==> src/rtl/ctrl_ringaddr.sv <==
// Per-channel circular-buffer address generator for a register-file ring.
// Falling-edge state, async active-low reset, init sweep per channel.
module ctrl_ringaddr #(
  parameter int WIDTH = 3,
  parameter int DEPTH = 8,
  parameter int NCH   = 2,
  localparam int CHW  = (NCH > 1) ? $clog2(NCH) : 1
) (
  input  logic             clk,
  input  logic             rst,
  input  logic [CHW-1:0]   ch,
  input  logic             en_init,
  input  logic             en_load,
  input  logic             new_smp,
  input  logic             out_smp,
  input  logic [WIDTH-1:0] result_reg,
  input  logic [WIDTH-1:0] error_reg,
  output logic [WIDTH-1:0] ares,
  output logic [WIDTH-1:0] aerr,
  output logic [WIDTH-1:0] head,
  output logic             addr_vld,
  output logic             busy,
  output logic             oob
);

  localparam logic [WIDTH:0]   DEP  = (WIDTH+1)'(DEPTH);
  localparam logic [WIDTH-1:0] DLO  = WIDTH'(DEPTH);
  localparam logic [WIDTH-1:0] DMAX = WIDTH'(DEPTH - 1);

  typedef enum logic {IDLE, INIT} state_t;

  state_t                      state_q, state_d;
  logic [WIDTH-1:0]            cnt_q, cnt_d;
  logic [CHW-1:0]              ich_q, ich_d;
  logic [NCH-1:0][WIDTH-1:0]   head_q, head_d;
  logic [WIDTH-1:0]            ares_q, ares_d;
  logic [WIDTH-1:0]            aerr_q, aerr_d;
  logic                        vld_q, vld_d;
  logic                        oob_q, oob_d;

  logic                        ch_ok;
  logic [WIDTH-1:0]            hsel;
  logic                        rr_big;
  logic [WIDTH-1:0]            rr;
  logic [WIDTH:0]              sum;
  logic [WIDTH-1:0]            radd;
  logic [WIDTH-1:0]            hdec;

  assign ch_ok  = {1'b0, ch} < (CHW+1)'(NCH);
  assign hsel   = ch_ok ? head_q[ch] : '0;
  assign rr_big = {1'b0, result_reg} >= DEP;
  assign rr     = rr_big ? result_reg - DLO : result_reg;
  assign sum    = {1'b0, hsel} + {1'b0, rr};
  assign radd   = (sum >= DEP) ? WIDTH'(sum - DEP) : sum[WIDTH-1:0];
  // The ring walks downward: a new sample moves the head back one slot.
  assign hdec   = (hsel == '0) ? DMAX : hsel - 1'b1;

  always_comb begin
    state_d = state_q;
    cnt_d   = cnt_q;
    ich_d   = ich_q;
    head_d  = head_q;
    ares_d  = ares_q;
    aerr_d  = aerr_q;
    vld_d   = 1'b0;
    oob_d   = 1'b0;
    case (state_q)
      IDLE: begin
        if (en_init) begin
          if (ch_ok) begin
            ich_d   = ch;
            cnt_d   = '0;
            state_d = INIT;
          end
        end else if (ch_ok) begin
          if (en_load) begin
            ares_d = out_smp ? hsel : radd;
            aerr_d = error_reg;
            vld_d  = 1'b1;
            oob_d  = rr_big;
          end
          if (new_smp) head_d[ch] = hdec;
        end
      end
      INIT: begin
        ares_d = cnt_q;
        aerr_d = cnt_q;
        vld_d  = 1'b1;
        if (cnt_q == DMAX) begin
          head_d[ich_q] = '0;
          cnt_d         = '0;
          state_d       = IDLE;
        end else begin
          cnt_d = cnt_q + 1'b1;
        end
      end
      default: state_d = IDLE;
    endcase
  end

  always_ff @(negedge clk or negedge rst) begin
    if (!rst) begin
      state_q <= IDLE;
      cnt_q   <= '0;
      ich_q   <= '0;
      head_q  <= '0;
      ares_q  <= '0;
      aerr_q  <= '0;
      vld_q   <= 1'b0;
      oob_q   <= 1'b0;
    end else begin
      state_q <= state_d;
      cnt_q   <= cnt_d;
      ich_q   <= ich_d;
      head_q  <= head_d;
      ares_q  <= ares_d;
      aerr_q  <= aerr_d;
      vld_q   <= vld_d;
      oob_q   <= oob_d;
    end
  end

  assign ares     = ares_q;
  assign aerr     = aerr_q;
  assign head     = hsel;
  assign addr_vld = vld_q;
  assign oob      = oob_q;
  assign busy     = (state_q == INIT);

endmodule

==> config.mk <==
export PLATFORM = asap7
export DESIGN_NAME = ctrl_ringaddr
export DESIGN_NICKNAME = d
export VERILOG_FILES = /design/src/rtl/ctrl_ringaddr.sv
export SDC_FILE = /design/constraint.sdc
export NUM_CORES = 1
export LEC_CHECK = 0
export CORE_ASPECT_RATIO = 1.2
export CORE_MARGIN = 1
export CORE_UTILIZATION = 61
export CORNER = TC
export CTS_BUF_LIST = BUFx8_ASAP7_75t_R
export DETAILED_ROUTE_END_ITERATION = 10
export DONT_BUFFER_PORTS = 1
export PLACE_DENSITY = 0.85
export SYNTH_ARGS = -nofsm -noshare
export SYNTH_HDL_FRONTEND = slang
export SYNTH_SLANG_ARGS = --single-unit
==> constraint.sdc <==
# times in ps, capacitances in fF
create_clock -name clk -period 330 [get_ports clk]
set_clock_uncertainty 15 [all_clocks]
set_input_delay 49.5 -clock clk [delete_from_list [all_inputs] [get_ports clk]]
set_output_delay 49.5 -clock clk [all_outputs]
set_load 0.5 [all_outputs]
==> impl_metrics.env, run 1 <==
export IMPL_area_growth_pct=26.6
export IMPL_pin_count=25
export IMPL_die_y_um=7.80
export IMPL_syn_area_sq_um=17.1
export IMPL_stdcell_area_sq_um=21.7
export IMPL_grt_usage=0.0753
export IMPL_placed_cells=192
export IMPL_clk_path_buf_depth=2
export IMPL_initial_core_util=0.629
export IMPL_failed_checks="negative setup slack"
export IMPL_rows=21
export IMPL_outcome="finished, violations left"
export IMPL_peakVddDrop_mv=10.8
export IMPL_powerDensity_nw_per_um2=21100
export IMPL_setup_ws_ps=-89.4
export IMPL_crit_arrival_ps=355
export IMPL_yosysSeqAreaShare=0.398
export IMPL_async_flop_share=1.00
export IMPL_worstSetupPathType="reg2out"
export IMPL_cts_sinks=18
export IMPL_vias=1204
export IMPL_tightest_slew_ps=59.9
export IMPL_holdWs_ps=59.2
export IMPL_synth_ff_type="DFFASRHQNx1"
export IMPL_rsz0062_at_grt="true"
export IMPL_fillCellCount=136
export IMPL_synth_commonest_cells="INVx1, DFFASRHQNx1, AND2x2, OA21x2"
export IMPL_diodes=0
export IMPL_synth_area_top_cells="DFFASRHQNx1, INVx1, XNOR2x2, BUFx6f, OA21x2"
export IMPL_grt_max_degree=19
export IMPL_worstPathRequired_ps=266
export IMPL_syn_avg_cell_area_sq_um=0.135
export IMPL_total_power_uw=458
export IMPL_p_leak_uw=0.0152
export IMPL_crit_path_end_kind="output port"
export IMPL_synth_cell_types=36
export IMPL_initialDrtViolationCount=22
export IMPL_grt_overflow=0
export IMPL_yosysMostFrequentCell="INVx1"
export IMPL_final_util=0.796
export IMPL_grt_pass1_wl_um=497
export IMPL_die_w_um=6.84
export IMPL_slew_viol_final=0
export IMPL_yosys_register_bits=18
export IMPL_viasPerCell=5.47
export IMPL_drtAntennaViolNets=0
export IMPL_syn_inst=127
export IMPL_port_buffers=0
export IMPL_clkTransAtPathRegs_ps=10
export IMPL_dpl_cell_area_sq_um=19.8
export IMPL_dp_hpwl_um=238
export IMPL_dieArea_sq_um=53.4
export IMPL_cts_tree="done"
export IMPL_h_tree_depth=1
export IMPL_drc=0
export IMPL_rr_worst_depth=9
export IMPL_synth_top_area_frac=0.398
export IMPL_drive_gt1_frac=0.360
export IMPL_slew_headroom=0.813
export IMPL_hold_violations=0
export IMPL_clock_latency_ps=60
export IMPL_hold_path_class="reg2reg"
export IMPL_core_area_sq_um=27.3
export IMPL_synth_top_area_cell="DFFASRHQNx1"
export IMPL_drv_cap=0
export IMPL_clockRootBuffer="BUFx8"
export IMPL_nNetsFinal=193
export IMPL_wl_per_cell_um=1.39
export IMPL_grt_pass1_vias=1229
export IMPL_gp_congestion=0.483
export IMPL_worst_setup_path_start_kind="flop"
export IMPL_final_cells=220
export IMPL_yosys_warnings=1
export IMPL_whs_path_depth=2
export IMPL_firstDrtPassIters=3
export IMPL_setup_viol_count_final=13
export IMPL_cts_made_buffers=3
export IMPL_wirelength_um=306
export IMPL_critical_path_max_fanout=2
-- report_power, final --
part           leakage (uW)  internal (uW)  switching (uW)
sequential          0.00311            111            26.8
clock               0.00123           41.1            39.5
combinational        0.0109            138             102
total                0.0152            290             168
-- per-stage QoR --
stage / setup WS [ps] / TNS [ps]
detailed placement: -89.1 / -402
global route: -97.1 / -606
global placement: -83.8 / -374
finish: -89.4 / -552
floorplan: -113 / -401
CTS: -88.9 / -558
-- sequential cells by signal, indices dropped and copies added, names as in the netlist --
name	count
ich_q	1
ares	3
busy	1
head_q	6
addr_vld	1
cnt_q	3
aerr	3
-- area by class of cell --
class,count,area (sq um),area share
Multi-Input combinational cell,72,8.18,0.377
Sequential cell,18,6.82,0.315
Timing Repair Buffer,20,1.81,0.0833
Inverter,27,1.46,0.0672
Tap cell,42,1.22,0.0565
Clock inverter,19,0.846,0.0390
Tie cell,19,0.831,0.0383
Clock buffer,3,0.525,0.0242
-- final timing paths --
| kind | from | endpoint | slack (ps) |
|---|---|---|---|
| worst max-delay path | head_q[4] | head[1] | -89 |
| max in group asynchronous | rst | ares[0] | 168 |
| min in group asynchronous | rst | head_q[1] | 116 |
| worst min-delay path | aerr[0] | aerr[0] | 59 |
| worst max register to register | head_q[3] | ares[2] | 40 |
| worst min register to register | aerr[0] | aerr[0] | 59 |
-- worst max-delay path, cell delays in order, from the launching register on --
cell	delay [ps]
DFFASRHQNx1	69
NAND2x2	17
OAI21x1	15
BUFx3	22
INVx4	7
-- metal layers --
layer / up-vias / track usage / wire (um)
M7: - / 0 / 0
M4: 10 / 0.0481 / 45
M2: 639 / 0.137 / 88
M3: 73 / 0.160 / 164
M1: 482 / - / -
M5: 0 / 0.0244 / 7
M6: 0 / 0 / 0
-- placed cells by master, fill, tap and decap left out, types with 2 or more instances in the layout --
cell,n
INVx1,40
BUFx3,19
DFFASRHQNx1,18
TIEHIx1,18
OA21x2,7
AND2x2,7
AO21x1,6
XNOR2x2,6
NOR2x1,5
OR3x1,5
OAI21x1,4
NAND2x1,3
AO21x2,3
NAND2x2,3
BUFx8,3
INVx2,2
AND3x1,2
INVx4,2
OA211x2,2
AOI21x1,2
AO32x1,2
AND4x1,2
-- timing repair --
item                       in CTS  in global routing
gates resized for setup         0                  0
setup endpoints to repair      13                 13
hold buffers                    0                  0
pin swaps                       7                  1
setup buffers                   6                  1
-- cell families after synthesis --
group	Yosys count	synth area share
buffers and inverters	35	0.129
other	2	0.00511
AOI/OAI and AO/OA	31	0.206
xor gates and xnor gates	8	0.0757
and+or+nand+nor	32	0.174
adders and majority gates	1	0.0119
DFF	18	0.398
No activity file was read; power rests on OpenSTA's default activity.
==> run 2: changes to the inputs <==
- CTS_BUF_LIST: BUFx8_ASAP7_75t_R -> BUFx16f_ASAP7_75t_R
==> run 2 against run 1 <==
- the run still ends with negative setup slack unresolved
- clock power grew 46%
- critical path type unchanged
- non-clock buffer count unchanged
- final cell count did not move
- global-route usage about the same
- core utilization grew 1.6 points
==> impl_metrics.env, run 2 (synthesized netlist as in run 1, its figures left out) <==
export IMPL_top_layer="M5"
export IMPL_wl_m4_um=47
export IMPL_setup_ws_ps=-78.1
export IMPL_m3_wirelength_um=164
export IMPL_die_w_um=6.84
export IMPL_largest_reg_flops=6
export IMPL_grt_usage=0.0757
export IMPL_hold_violations=0
export IMPL_drv_cap=0
export IMPL_peakVddDrop_mv=12.2
export IMPL_rsz0062_at_grt="true"
export IMPL_initialDrtViolationCount=18
export IMPL_p_leak_uw=0.0161
export IMPL_grt_pass1_vias=1236
export IMPL_slew_viol_final=0
export IMPL_crit_arrival_ps=344
export IMPL_cp_cell_sequence="NAND2x2 > OAI21x1 > BUFx3 > INVx4"
export IMPL_gp_congestion=0.483
export IMPL_wirelength_um=310
export IMPL_cts_hold_buf=0
export IMPL_clk_path_buf_depth=2
export IMPL_path_buf_inv=2
export IMPL_clock_latency_ps=47
export IMPL_crit_path_end_kind="output port"
export IMPL_cts_made_buffers=3
export IMPL_wl_per_cell_um=1.41
export IMPL_grt_pass1_wl_um=502
export IMPL_slowest_delay_ps=69
export IMPL_powerDensity_nw_per_um2=22400
export IMPL_whs_path_depth=2
export IMPL_cpLargestDelayFamily="flip-flops"
export IMPL_grt_overflow=0
export IMPL_cts_tree="done"
export IMPL_dp_hpwl_um=238
export IMPL_clockRootBuffer="BUFx16f"
export IMPL_clkTransAtPathRegs_ps=8
export IMPL_top_register="head_q"
export IMPL_drt_m2_wl_um=88
export IMPL_firstDrtPassIters=4
export IMPL_tightest_slew_ps=62.1
export IMPL_layout_common_cells="INVx1, BUFx3, DFFASRHQNx1, TIEHIx1"
export IMPL_holdWs_ps=59.3
export IMPL_final_common_cell="INVx1"
export IMPL_worstPathRequired_ps=266
export IMPL_worst_setup_path_start_kind="flop"
export IMPL_cp_slowest_cell="DFFASRHQNx1"
export IMPL_area_growth_pct=29.2
export IMPL_drtAntennaViolNets=0
export IMPL_rr_worst_depth=9
export IMPL_dieArea_sq_um=53.4
export IMPL_setup_viol_count_final=13
export IMPL_die_y_um=7.80
export IMPL_setup_tns_ps=-448
export IMPL_rows=21
export IMPL_critical_path_max_fanout=2
export IMPL_failed_checks="negative setup slack"
export IMPL_drive_gt1_frac=0.360
export IMPL_initial_core_util=0.629
export IMPL_slew_headroom=0.806
export IMPL_core_area_sq_um=27.3
export IMPL_cts_resized=0
export IMPL_grt_max_degree=19
export IMPL_viasPerCell=5.52
export IMPL_nNetsFinal=193
export IMPL_pin_count=25
export IMPL_diodes=0
export IMPL_outcome="finished, violations left"
export IMPL_cp_depth=4
export IMPL_vias=1215
export IMPL_worstSetupPathType="reg2out"
export IMPL_hold_path_class="reg2reg"
export IMPL_port_buffers=0
export IMPL_drc=0
export IMPL_h_tree_depth=1
export IMPL_cts_sinks=18
==> run 2: changes by cell type in the layout (fill, tap and decap cells not counted) <==
| cell | previous run | this run |
|---|---|---|
| BUFx16f | 0 | 3 |
| BUFx8 | 3 | 0 |
==> run 2: worst min-delay path, stage by stage, from the launching register on <==
cell         delay [ps]
DFFASRHQNx1          51
INVx1                12
OA21x2               24
==> run 2: path summary, 6_finish.rpt <==
path | startpoint | end | slack (ps)
setup / recovery | head_q[4] | head[1] | -78
hold / removal | aerr[0] | aerr[0] | 59
setup reg to reg | head_q[3] | ares[2] | 39
hold reg to reg | aerr[0] | aerr[0] | 59
max in group asynchronous | rst | addr_vld | 157
min in group asynchronous | rst | head_q[1] | 129
==> run 2: layout make-up <==
| cell class | count | area [sq um] |
|---|---|---|
| Clock buffer | 3 | 0.962 |
| Clock inverter | 19 | 0.846 |
| Fill cell | 124 | 5.12 |
| Inverter | 27 | 1.46 |
| Multi-Input combinational cell | 72 | 8.18 |
| Sequential cell | 18 | 6.82 |
| Tap cell | 42 | 1.22 |
| Tie cell | 19 | 0.831 |
| Timing Repair Buffer | 20 | 1.81 |
==> run 2: power breakdown <==
part / switching [uW] / internal, uW
Combinational: 102 / 138
Sequential: 27.5 / 111
Clock: 44.6 / 73.4
==> run 2: routing by layer <==
metal / vias to the layer above / GRT usage
M1: 482 / -
M2: 631 / 0.141
M3: 85 / 0.157
M4: 17 / 0.0456
M5: 0 / 0.0285
M6: 0 / 0
M7: - / 0
==> run 2: repair_timing <==
| action | 4_1_cts | 5_1_grt |
|---|---|---|
| endpoints found under the setup margin | 13 | 13 |
| pin swaps | 7 | 1 |
| setup buffers | 6 | 1 |
==> run 2: per-stage QoR <==
| stage | worst slack [ps] | util | cells | cell area, sq um | total power [uW] |
|---|---|---|---|---|---|
| 2_1_floorplan | -113 | - | 144 | 18.3 | 353 |
| 3_3_place_gp | -83.8 | 0.725 | 192 | 19.8 | 372 |
| 3_5_place_dp | -89.1 | 0.725 | 192 | 19.8 | 377 |
| 4_1_cts | -77.3 | 0.809 | 219 | 22.0 | 494 |
| 5_1_grt | -84.8 | 0.812 | 220 | 22.1 | 514 |
| 6_report | -78.1 | 0.812 | 220 | 22.1 | 496 |
==> run 3: changes to the inputs <==
- BUFFER_PORTS_ARGS: default -> -buffer_cell BUFx2_ASAP7_75t_R
- CORE_UTILIZATION: 61 -> 55
- DONT_BUFFER_PORTS: 1 -> default
- PLACE_DENSITY: 0.85 -> 0.86
==> run 3 against run 2 <==
- the flow still finishes with violations (negative setup slack)
- routed wire length increased by 53%
- count of clock-buffer cells in the layout unchanged
- power increased by 16%
- die area increased by 7.9%
- hold slack improved by 1.2 ps
- flip-flop and latch count unchanged
- core utilization increased by 5.7 points
- register-to-register slack got worse by 20 ps
- via count increased by 26%
- largest power group unchanged
==> impl_metrics.env, run 3 (synthesized netlist as in run 1, its figures left out) <==
export IMPL_largest_reg_flops=6
export IMPL_dieArea_sq_um=57.6
export IMPL_crit_path_end_kind="output port"
export IMPL_m3_wirelength_um=258
export IMPL_cpLargestDelayFamily="flip-flops"
export IMPL_clkTransAtPathRegs_ps=9
export IMPL_gp_congestion=0.496
export IMPL_layout_common_cells="INVx1, BUFx3, DFFASRHQNx1, TIEHIx1, BUFx2"
export IMPL_drc=0
export IMPL_slew_headroom=0.739
export IMPL_vias=1533
export IMPL_wl_m4_um=57
export IMPL_pin_count=25
export IMPL_port_buffers=23
export IMPL_setup_viol_count_final=15
export IMPL_p_leak_uw=0.0209
export IMPL_final_util=0.869
export IMPL_cts_tree="done"
export IMPL_hold_violations=0
export IMPL_wl_per_cell_um=1.83
export IMPL_worstSetupPathType="reg2out"
export IMPL_initialDrtViolationCount=34
export IMPL_area_growth_pct=51.3
export IMPL_h_tree_depth=1
export IMPL_setup_ws_ps=-95.1
export IMPL_drt_m2_wl_um=141
export IMPL_clk_path_buf_depth=2
export IMPL_final_cells=260
export IMPL_dp_hpwl_um=261
export IMPL_failed_checks="negative setup slack"
export IMPL_clockRootBuffer="BUFx16f"
export IMPL_grt_max_degree=19
export IMPL_worst_setup_path_start_kind="flop"
export IMPL_grt_overflow=0
export IMPL_total_power_uw=575
export IMPL_slowest_delay_ps=69
export IMPL_top_register="head_q"
export IMPL_crit_arrival_ps=361
export IMPL_cp_slowest_cell="DFFASRHQNx1"
export IMPL_path_buf_inv=3
export IMPL_firstDrtPassIters=3
export IMPL_peakVddDrop_mv=15.1
export IMPL_fillCellCount=92
export IMPL_worstPathRequired_ps=266
export IMPL_critical_path_max_fanout=2
export IMPL_drive_gt1_frac=0.477
export IMPL_powerDensity_nw_per_um2=22200
export IMPL_cts_sinks=18
export IMPL_placed_cells=221
export IMPL_rows=22
export IMPL_clock_latency_ps=48
export IMPL_holdWs_ps=60.5
export IMPL_nNetsFinal=231
export IMPL_rsz0062_at_grt="true"
export IMPL_multi_input_area_sq_um=8.19
export IMPL_diodes=0
export IMPL_grt_pass1_vias=1480
export IMPL_initial_core_util=0.574
export IMPL_drv_cap=0
export IMPL_outcome="finished, violations left"
export IMPL_slew_viol_final=0
export IMPL_wirelength_um=475
export IMPL_core_area_sq_um=29.8
export IMPL_drtAntennaViolNets=0
export IMPL_die_y_um=8.11
export IMPL_cp_cell_sequence="NAND2x2 > OAI21x1 > BUFx3 > INVx4 > BUFx6f"
export IMPL_viasPerCell=5.90
export IMPL_hold_path_class="reg2reg"
export IMPL_area_sequential_sq_um=6.82
export IMPL_final_common_cell="INVx1"
export IMPL_die_w_um=7.09
export IMPL_tightest_slew_ps=83.6
export IMPL_grt_pass1_wl_um=700
export IMPL_cts_made_buffers=3
export IMPL_grt_usage=0.0966
## run 3: cell types whose count changed in the layout (fill, tap and decap cells not counted)
cell	delta
BUFx6f	+5
AO32x2	+1
AO32x1	-1
INVx3	+1
INVx2	-1
BUFx3	+20
BUFx12f	+1
BUFx2	+10
BUFx4f	+2
## run 3: power breakdown
part | leakage, uW | switching [uW] | internal (uW)
Clock | 0.00205 | 48.1 | 73.5
Combinational | 0.0158 | 128 | 185
Sequential | 0.00311 | 28.9 | 111
Total | 0.0209 | 205 | 369
## run 3: cell type report
class	instances	area share
clock buffers	3	0.0371
clock inverters	19	0.0326
inverters	27	0.0568
multi-input cells	72	0.316
flip-flops and latches	18	0.263
well taps	44	0.0495
tie cells	19	0.0321
repair buffers	58	0.213
## run 3: tightest hold or removal path, delay by kind of cell (launching register included)
kind               cells  cell delay, ps
DFF                    1              57
AOI/OAI and AO/OA      1              22
and+or+nand+nor        1               8
## run 3: metrics by stage
stage	TNS [ps]	cell area [sq um]	worst slack, ps
floorplan	-401	18.3	-113
global placement	-989	21.9	-115
detailed placement	-1050	21.9	-120
CTS	-704	25.4	-92.8
global route	-799	25.9	-101
finish	-742	25.9	-95.1
## run 3: path summary, 6_finish.rpt
kind | start | endpoint | slack, ps | depth (start not counted)
worst max-delay path | head_q[4] | head[1] | -95 | 5
worst min-delay path | ich_q | ich_q | 61 | 2
worst max register to register | head_q[3] | ares[2] | 20 | 9
worst min register to register | ich_q | ich_q | 61 | 2
max in group asynchronous | rst | head_q[5] | 117 | 1
min in group asynchronous | rst | addr_vld | 159 | 1
## run 3: routing by layer
metal  global-route usage  part of all wire  vias up
M1                      -                 -      558
M2                  0.192              0.30      826
M3                  0.204              0.54      125
M4                 0.0437              0.12       24
M5                 0.0311             0.038        0
M6                      0                 0        0
M7                      0                 0        -
## run 3: repair_timing
item / 4_1_cts / 5_1_grt
setup endpoints to repair: 21 / 14
endpoints found under the hold margin: 0 / 0
hold buffers: 0 / 0
gates resized for setup: 24 / 0
setup buffers: 12 / 6
gates cloned: 0 / 0
pin swaps: 10 / 3
